==> src/rtl/sdp_ram_arbiter_pkg.sv <==
// Shared types for the dual-port RAM arbiter: FSM encoding, requester bound
// and the round-robin pick used by both the write and read ports.
package sdp_ram_arbiter_pkg;

   localparam int MAX_REQ = 4;

   typedef enum logic {
      ST_IDLE  = 1'b0,
      ST_CLEAR = 1'b1
   } state_t;

   typedef struct packed {
      logic       hit;
      logic [1:0] idx;
   } rr_pick_t;

   // Descending scan so the last match written is the one closest to ptr.
   function automatic rr_pick_t rr_pick(input logic [MAX_REQ-1:0] req,
                                        input logic [1:0]         ptr,
                                        input int                 num);
      rr_pick_t res;
      int       j;
      res = '0;
      for (int k = MAX_REQ - 1; k >= 0; k--) begin
         if (k < num) begin
            j = (int'(ptr) + k) % num;
            if (req[j]) begin
               res.hit = 1'b1;
               res.idx = 2'(j);
            end
         end
      end
      return res;
   endfunction

endpackage

==> src/rtl/sdp_ram.sv <==
// Simple dual-port RAM, one write and one read port, registered read data.
// OUT_NEW_DATA selects write-through on collision; IMPORT registers the inputs.
module sdp_ram #(
   parameter int DATA_WIDTH   = 32,
   parameter int ADDR_WIDTH   = 6,
   parameter int OUT_NEW_DATA = 0,
   parameter int IMPORT       = 0
) (
   input  logic                  clk,
   input  logic                  we,
   input  logic [ADDR_WIDTH-1:0] waddr,
   input  logic [DATA_WIDTH-1:0] d,
   input  logic                  re,
   input  logic [ADDR_WIDTH-1:0] raddr,
   output logic [DATA_WIDTH-1:0] q
);

   logic [DATA_WIDTH-1:0] mem [2**ADDR_WIDTH];
   logic                  we_s;
   logic                  re_s;
   logic [ADDR_WIDTH-1:0] waddr_s;
   logic [ADDR_WIDTH-1:0] raddr_s;
   logic [DATA_WIDTH-1:0] d_s;

   if (IMPORT != 0) begin : g_in_reg
      always_ff @(posedge clk) begin
         we_s    <= we;
         re_s    <= re;
         waddr_s <= waddr;
         raddr_s <= raddr;
         d_s     <= d;
      end
   end else begin : g_in_direct
      assign we_s    = we;
      assign re_s    = re;
      assign waddr_s = waddr;
      assign raddr_s = raddr;
      assign d_s     = d;
   end

   always_ff @(posedge clk) begin
      if (we_s) begin
         mem[waddr_s] <= d_s;
      end
      if (re_s) begin
         if (OUT_NEW_DATA != 0 && we_s && waddr_s == raddr_s) begin
            q <= d_s;
         end else begin
            q <= mem[raddr_s];
         end
      end
   end

endmodule

==> src/rtl/sdp_ram_arbiter.sv <==
// Round-robin arbitration of NUM_REQ writers and NUM_REQ readers onto one
// simple dual-port RAM, with a sequenced zero-fill of the whole array.
//
//   state    | meaning
//   ST_IDLE  | normal arbitration of both ports
//   ST_CLEAR | zero-fill walking every address, all grants blocked
module sdp_ram_arbiter
   import sdp_ram_arbiter_pkg::*;
#(
   parameter int DATA_WIDTH = 32,
   parameter int ADDR_WIDTH = 6,
   parameter int NUM_REQ    = 2
) (
   input  logic                             clk,
   input  logic                             rst,
   input  logic [NUM_REQ-1:0]               wr_req,
   input  logic [NUM_REQ*ADDR_WIDTH-1:0]    wr_addr,
   input  logic [NUM_REQ*DATA_WIDTH-1:0]    wr_data,
   output logic [NUM_REQ-1:0]               wr_gnt,
   input  logic [NUM_REQ-1:0]               rd_req,
   input  logic [NUM_REQ*ADDR_WIDTH-1:0]    rd_addr,
   output logic [NUM_REQ-1:0]               rd_gnt,
   output logic                             rd_valid,
   output logic [1:0]                       rd_id,
   output logic [DATA_WIDTH-1:0]            rd_data,
   input  logic                             clr_start,
   output logic                             busy
);

   state_t                state_q;
   logic [ADDR_WIDTH-1:0] clr_cnt_q;
   logic [1:0]            wr_ptr_q, wr_ptr_d;
   logic [1:0]            rd_ptr_q, rd_ptr_d;
   logic                  rd_valid_q;
   logic [1:0]            rd_id_q;
   logic                  busy_q;

   rr_pick_t              wr_pick, rd_pick;
   logic                  ram_we, ram_re;
   logic [ADDR_WIDTH-1:0] ram_waddr, ram_raddr;
   logic [DATA_WIDTH-1:0] ram_d;

   always_comb begin
      wr_pick   = rr_pick(MAX_REQ'(wr_req), wr_ptr_q, NUM_REQ);
      rd_pick   = rr_pick(MAX_REQ'(rd_req), rd_ptr_q, NUM_REQ);
      wr_gnt    = '0;
      rd_gnt    = '0;
      ram_we    = 1'b0;
      ram_re    = 1'b0;
      ram_waddr = '0;
      ram_raddr = '0;
      ram_d     = '0;
      wr_ptr_d  = wr_ptr_q;
      rd_ptr_d  = rd_ptr_q;
      if (state_q == ST_CLEAR) begin
         ram_we    = 1'b1;
         ram_waddr = clr_cnt_q;
      end else begin
         for (int i = 0; i < NUM_REQ; i++) begin
            if (wr_pick.hit && wr_pick.idx == 2'(i)) begin
               wr_gnt[i] = 1'b1;
               ram_we    = 1'b1;
               ram_waddr = wr_addr[i*ADDR_WIDTH +: ADDR_WIDTH];
               ram_d     = wr_data[i*DATA_WIDTH +: DATA_WIDTH];
               wr_ptr_d  = (i == NUM_REQ - 1) ? 2'd0 : 2'(i + 1);
            end
            if (rd_pick.hit && rd_pick.idx == 2'(i)) begin
               rd_gnt[i] = 1'b1;
               ram_re    = 1'b1;
               ram_raddr = rd_addr[i*ADDR_WIDTH +: ADDR_WIDTH];
               rd_ptr_d  = (i == NUM_REQ - 1) ? 2'd0 : 2'(i + 1);
            end
         end
      end
   end

   always_ff @(posedge clk) begin
      if (rst) begin
         state_q    <= ST_IDLE;
         clr_cnt_q  <= '0;
         wr_ptr_q   <= '0;
         rd_ptr_q   <= '0;
         rd_valid_q <= 1'b0;
         rd_id_q    <= '0;
         busy_q     <= 1'b0;
      end else begin
         wr_ptr_q   <= wr_ptr_d;
         rd_ptr_q   <= rd_ptr_d;
         rd_valid_q <= ram_re;
         if (ram_re) begin
            rd_id_q <= rd_pick.idx;
         end
         case (state_q)
            ST_IDLE: begin
               if (clr_start) begin
                  state_q   <= ST_CLEAR;
                  clr_cnt_q <= '0;
                  busy_q    <= 1'b1;
               end
            end
            ST_CLEAR: begin
               clr_cnt_q <= clr_cnt_q + ADDR_WIDTH'(1);
               if (clr_cnt_q == '1) begin
                  state_q <= ST_IDLE;
                  busy_q  <= 1'b0;
               end
            end
            default: state_q <= ST_IDLE;
         endcase
      end
   end

   assign rd_valid = rd_valid_q;
   assign rd_id    = rd_id_q;
   assign busy     = busy_q;

   sdp_ram #(
      .DATA_WIDTH   (DATA_WIDTH),
      .ADDR_WIDTH   (ADDR_WIDTH),
      .OUT_NEW_DATA (0),
      .IMPORT       (0)
   ) u_ram (
      .clk   (clk),
      .we    (ram_we),
      .waddr (ram_waddr),
      .d     (ram_d),
      .re    (ram_re),
      .raddr (ram_raddr),
      .q     (rd_data)
   );

endmodule
==> config.mk <==
export PLATFORM = asap7
export DESIGN_NAME = sdp_ram_arbiter
export DESIGN_NICKNAME = d
export VERILOG_FILES = /design/src/rtl/sdp_ram_arbiter_pkg.sv /design/src/rtl/sdp_ram.sv /design/src/rtl/sdp_ram_arbiter.sv
export SDC_FILE = /design/constraint.sdc
export NUM_CORES = 2
export LEC_CHECK = 0
export BUFFER_PORTS_ARGS = -buffer_cell BUFx4_ASAP7_75t_R
export CORE_AREA = 2 2 74.2 38.4
export CORNER = TC
export CTS_BUF_LIST = BUFx2_ASAP7_75t_R BUFx4_ASAP7_75t_R BUFx8_ASAP7_75t_R
export DETAILED_ROUTE_END_ITERATION = 16
export DIE_AREA = 0 0 76.2 40.4
export PLACE_DENSITY_LB_ADDON = 0.3
export SLEW_MARGIN = 15
export SYNTH_ARGS = -nofsm -noshare
export SYNTH_HDL_FRONTEND = slang
export SYNTH_SLANG_ARGS = --single-unit
==> constraint.sdc <==
# times in ps, capacitances in fF
create_clock -name clk -period 480 [get_ports clk]
set_clock_uncertainty 10 [all_clocks]
set_input_delay 24 -clock clk [delete_from_list [all_inputs] [get_ports clk]]
set_output_delay 24 -clock clk [all_outputs]
set_load 2 [all_outputs]
* After elaboration in Yosys (flattened, before gate mapping)
Memory sizes are Yosys's and may differ from the RTL's. A register that Yosys moved wholly into a read port is not among the register bits. Index checks and enable logic that the tools add are counted.
Storage, ports and cells: bits in registers 13, output and inout bits 40, memories 1, bits in writable memories 2048, logic and storage cells 81, input bits 95
Memory list:
- u_ram.mem | depth 64, width 32, rd ports 1, clocked after memory_dff 1, write ports 1, RTL line sdp_ram.sv:18 | logic [DATA_WIDTH-1:0] mem [2**ADDR_WIDTH];
Cells by class: add/sub/neg operators 3, eq/ne operators 5, multiplexer cells 47, reduce and logical (&&, ||, !) cells 11, magnitude comparators 4, bitwise operators 3
Operator list (number):
- $mux W32 | 3
- $mux W6 | 7
- $mux W1 | 26
- $mux W3 | 4
- $pmux W6 S2 | 1
- $lt A2 B4 Y1 const B | 2
- $add A6 B1 Y6 const B | 1
- $eq A6 B6 Y1 const B | 1
- $lt A1 B3 Y1 const B | 2
- $reduce_and A2 Y1 | 3
- $bmux W1 S2 | 2
- $eq A2 B1 Y1 const B | 2
- $logic_and A1 B1 Y1 | 4
- $logic_not A2 Y1 | 2
- $mux W2 | 2
- $pmux W1 S2 | 2
- $reduce_bool A2 Y1 | 2
- $add A1 B1 Y1 const B | 2
- $and A1 B1 Y1 const A | 2
- $ne A2 B1 Y1 const B | 1
- $ne A2 B2 Y1 const B | 1
- $not A1 Y1 | 1

* Logic depth before layout (Yosys ltp)
depth in word-level cells 14, gate-level depth with buffers 13, depth with buffers taken out 8

* Hierarchy
A second synthesis with hierarchy kept.
Unflattened totals: cell total of the unflattened synthesis 11328, area, all modules 1408.107 µm²
By module, submodules not included:
- sdp_ram | instances 1, seq. area each 606.528 µm², area an instance 1391.894 µm², cells an instance 11198
- sdp_ram_arbiter | instances 1, seq. area each 3.499 µm², area an instance 16.213 µm², cells an instance 130

* Worst setup path after synthesis
No wires, ideal clock.
path kind register to register, start point reg rd_ptr_q[0], end point reg u_ram.q[27], read port of u_ram.mem, period minus slack after synthesis 401.9 ps, setup slack 78.1 ps, library setup time 20.1 ps, data required time 449.9 ps, buffers on the path 3, cell stages (with the launch flop) 12, arrival 371.8 ps, cells stage by stage DFFHQNx1 -> AND2x4 -> OR4x2 -> BUFx12f -> BUFx6f -> BUFx6f -> AND3x1 -> AO21x1 -> OA221x2 -> AO221x1 -> NAND3x1 -> OA211x2
Between the ends: word-level cells in the longest chain between the ends 12, elaborated cells between the ends (all ways) 19, those cells by class add/sub: 1; eq/ne: 1; mux: 13; bitwise: 1; reduce/logical: 3
Ends and longest elaborated chain:
- start, declared | RTL line sdp_ram_arbiter.sv:33 | logic [1:0] rd_ptr_q, rd_ptr_d;
- start signal, assigned | RTL line sdp_ram_arbiter.sv:88 | rd_ptr_q <= rd_ptr_d;
- $add A1 B1 Y1 | RTL line sdp_ram_arbiter_pkg.sv:26 | j = (int'(ptr) + k) % num;
- $and A1 B1 Y1 (no line)
- $bmux W1 S2 | RTL line sdp_ram_arbiter_pkg.sv:27 | if (req[j]) begin
- $mux W1 (not written as such) (2 in series) | RTL line sdp_ram_arbiter_pkg.sv:27
- $mux W3 | RTL line sdp_ram_arbiter_pkg.sv:27
- $mux W3 (*) | RTL line sdp_ram_arbiter_pkg.sv:27
- $logic_not A2 Y1 | RTL line sdp_ram_arbiter.sv:67 | if (rd_pick.hit && rd_pick.idx == 2'(i)) begin
- $logic_and A1 B1 Y1 | RTL line sdp_ram_arbiter.sv:67
- $mux W6 or $mux W1 (tied branches) (2 in series) | RTL line sdp_ram_arbiter.sv:67
- $mux W6 or $mux W1 (tied branches) | RTL line sdp_ram_arbiter.sv:55 | if (state_q == ST_CLEAR) begin
- end, declared | RTL line sdp_ram.sv:15 | output logic [DATA_WIDTH-1:0] q
Every way passes the cells marked *; elsewhere a longest branch is shown, timed or not. The select of a mux whose other input is x is not followed. A chain may end at the register's enable or synchronous reset.

* Final worst setup path
start point reg rd_ptr_q[0], end point reg u_ram.q[29], read port of u_ram.mem
The elaborated chain is that of the path after synthesis.

==> flow_summary.json <==
{
  "outcome": "complete, but fails checks",
  "violations": "setup timing",
  "cp_max_fo": 65,
  "grt_pass1_vias": 89900,
  "m3_length_um": 17410,
  "critPathBufInv": 2,
  "syn_avg_cell_area_sq_um": 0.1352,
  "core_sq_mm": 0.002610,
  "yosysWarningCount": 1,
  "synth_seq_cells": 2092,
  "drc": 0,
  "async_reset_ff_share_pct": 0,
  "io_pins": 135,
  "ys_seq_area_share_pct": 42.77,
  "grt_max_degree": 66,
  "cts_made_buffers": 218,
  "die_h_um": 40.40,
  "grt_usage_pct": 15.48,
  "post-route-period-util_pct": 104.3,
  "dieArea_sq_mm": 0.003078,
  "clock.fmax_ghz": 1.998,
  "dp_slack_ps": -4.820,
  "hold_slack_ps": 19.38,
  "cp-end-kind": "flip-flop",
  "post-dp-hpwl_um": 26450,
  "wl_um": 41470,
  "antenna_left": 0,
  "grt_pass1_wl_um": 58570,
  "cts_htree_levels": 4,
  "crit_family": "simple AND/OR/NAND/NOR gates",
  "reg2reg_depth": 10,
  "syn_area_sq_mm": 0.001426,
  "rsz0062_at_grt": "yes",
  "min_path_cells": 5,
  "fin_ws_ps": -20.49,
  "final_nets": 10670,
  "worstSkewPairLatency_ps": 133,
  "peakVddDrop_v": 0.004620,
  "worstMarginPinSlew_ps": 182.8,
  "wl_m2_um": 14590,
  "finalHoldViolations": 0,
  "vias": 107000,
  "power_mw": 19.26,
  "finalSetupViolCount": 15,
  "portBuffers": 133,
  "final_common_cell": "NAND2x1",
  "crit_chain": "AND2x4, OR4x2, BUFx6f, BUFx12f, AND3x1, OR4x1, OA211x2, AO221x1, OA211x2, AOI221x1",
  "worst-path-stages": 10,
  "critical_path_class": "flip-flop to flip-flop",
  "min_period_ps": 500.5,
  "p_leak_nw": 1435,
  "synthCells": 10550,
  "cpPeakStageDelay_ps": 61,
  "place_congestion": 0.6050,
  "hold_class": "input port to flip-flop",
  "die_w_um": 76.20,
  "cp-startpoint": "rd_ptr_q[0]",
  "dr.pass1.iters": 5,
  "cts_tree": "done",
  "layout_common_cells": "NAND2x1 (2,250), OA21x2 (2,183), DFFHQNx1 (2,091)",
  "clkTransAtPathRegs_ps": 17,
  "cts_sinks": 2092,
  "grt_remaining_overflow": 0,
  "required_ps": 582,
  "worst_path_max_delay_cell": "OR4x2",
  "slew_viol_final": 0,
  "timing.rr.start": "rd_ptr_q[0]",
  "cp-start-kind": "flip-flop",
  "slew-limit-headroom_pct": 42.87,
  "drv_cap": 0,
  "worstSetupEndpoint": "u_ram.q[29]",
  "clk_root_buffer_cell": "BUFx8",
  "layout-drive-gt1-share_pct": 37.89,
  "reg2reg_slack_ps": -20,
  "crit_arrival_ps": 602,
  "viasPerCell": 9.607,
  "synth_cell_types": 45,
  "area_growth_pct": 5.427,
  "cts_buffer_depth": 4,
  "p_per_area_mw_per_mm2": 12810,
  "num_rows": 134,
  "drtIter0Drc": 2730,
  "wire_per_inst_um": 3.723,
  "ys.flop_type": "DFFHQNx1",
  "wl_m4_um": 8518,
  "crit_top_cell": "OA211x2",
  "start_util_pct": 54.64,
  "rr_endpoint": "u_ram.q[29]",
  "fin_setup_tns_ps": -98.97,
  "syn-num-nets": 10650,
  "antennaDiodeCount": 0
}
==> worst register-to-register path: stages, from the launching register on <==
cell      delay (ps)
DFFHQNx1          61
AND2x4            27
OR4x2             62
BUFx6f            32
BUFx12f           26
AND3x1            93
OR4x1             37
OA211x2           36
AO221x1           33
OA211x2           46
AOI221x1          19
==> through the flow <==
step                      cell area [sq um]  cells  util, %
after global placement                 1430  10520    54.79
final                                  1504  11140    57.61
after global routing                   1504  11140    57.61
after detailed placement               1430  10520    54.79
after floorplan                        1426  10550        -
after CTS                              1503  11130    57.57
==> layer usage <==
layer | track usage, % | vias to the layer above | share of wire, %
M5 | 2.102 | 22 | 2.1
M7 | 0 | - | 0
M1 | - | 36690 | -
M6 | 0.1631 | 2 | 0.15
M4 | 8.232 | 940 | 21
M2 | 38.78 | 58790 | 35
M3 | 27.21 | 10570 | 42
==> cells in the mapped netlist (2+ instances only) <==
library cell | n | area [sq um]
OA22x2 | 122 | 17.79
INVx2 | 2 | 0.1166
AO221x1 | 189 | 27.56
BUFx12f | 4 | 1.050
OAI21x1 | 128 | 14.93
NAND3x1 | 2 | 0.3208
BUFx4f | 17 | 1.983
BUFx3 | 299 | 26.16
DFFHQNx1 | 2092 | 610.0
BUFx5 | 2 | 0.2333
OA211x2 | 145 | 16.91
AOI21x1 | 144 | 16.80
AOI221x1 | 17 | 3.470
OA31x2 | 12 | 2.624
AO22x1 | 35 | 4.593
BUFx2 | 823 | 60.00
AOI22x1 | 3 | 0.4374
NAND2x1 | 2251 | 196.9
AND3x1 | 798 | 69.81
AO32x1 | 10 | 1.166
AO222x2 | 4 | 0.6998
AO33x2 | 42 | 6.124
AO21x1 | 664 | 58.09
AO31x2 | 2 | 0.4666
OA21x2 | 2183 | 222.8
OA33x2 | 9 | 1.312
NOR2x1 | 9 | 0.7873
OAI22x1 | 118 | 17.20
OR2x2 | 38 | 3.324
NAND2x2 | 32 | 4.666
OA221x2 | 21 | 4.899
OR4x1 | 100 | 10.21
AND4x1 | 13 | 1.327
INVx1 | 56 | 2.449
AOI211x1 | 29 | 5.074
BUFx6f | 32 | 4.666
AND2x2 | 44 | 3.849
OR3x1 | 52 | 4.549
==> flip-flops by register name, summed over array words and instances, names as in the netlist <==
name / flops
busy: 1
clr_cnt_q: 6
rd_id: 1
rd_ptr_q: 1
rd_valid: 1
state_q: 1
u_ram.mem: 2048
u_ram.q: 32
wr_ptr_q: 1
==> power by group <==
group	total, mW	leakage, nW	switching [mW]	internal, mW
clock	3.93	71.9	1.83	2.10
combinational	5.88	899	2.30	3.58
sequential	9.45	464	1.27	8.17
total	19.3	1440	5.40	13.9
==> timing repair <==
action | 4_1_cts | 5_1_grt
hold buffers | 234 | 0
resized for setup | 2 | 15
endpoints found under the setup margin | 10 | 107
setup buffers | 4 | 4
pin swaps | 1 | 8
endpoints found under the hold margin | 1508 | 0
cloned | 0 | 2
==> worst min-delay path by stage <==
| stage | slack [ps] | to | from |
|---|---|---|---|
| after global routing | 8 | u_ram.mem[6][20] | wr_data[20] |
| after global placement | 41 | clr_cnt_q[4] | rst |
| final | 19 | u_ram.mem[4][20] | wr_data[20] |
| after floorplan | 26 | state_q | clr_start |
| after detailed placement | 41 | clr_cnt_q[5] | rst |
| after CTS | 0.03 | u_ram.mem[18][22] | wr_addr[3] |
==> cell type report <==
class,count,area [sq um]
clock buffer,363,54.22
clock inverter,14,0.8311
fill,12070,1106
inverter,58,2.566
multi-input combinational,7221,720.2
sequential,2092,610.0
tap,404,11.78
tie,1,0.04374
timing repair buffer,986,104.1
==> logic make-up (layout without fill, tap and decap cells) <==
family,count (synthesis),count (layout),share of synthesized area [%]
compound gates,3878,3878,29.67
other cells,1,1,0.003067
xor+xnor,1,1,0.01124
buf+inv,1236,1421,6.783
simple gates,3342,3342,20.76
flops,2092,2092,42.77
No activity file was read; power rests on OpenSTA's default activity.
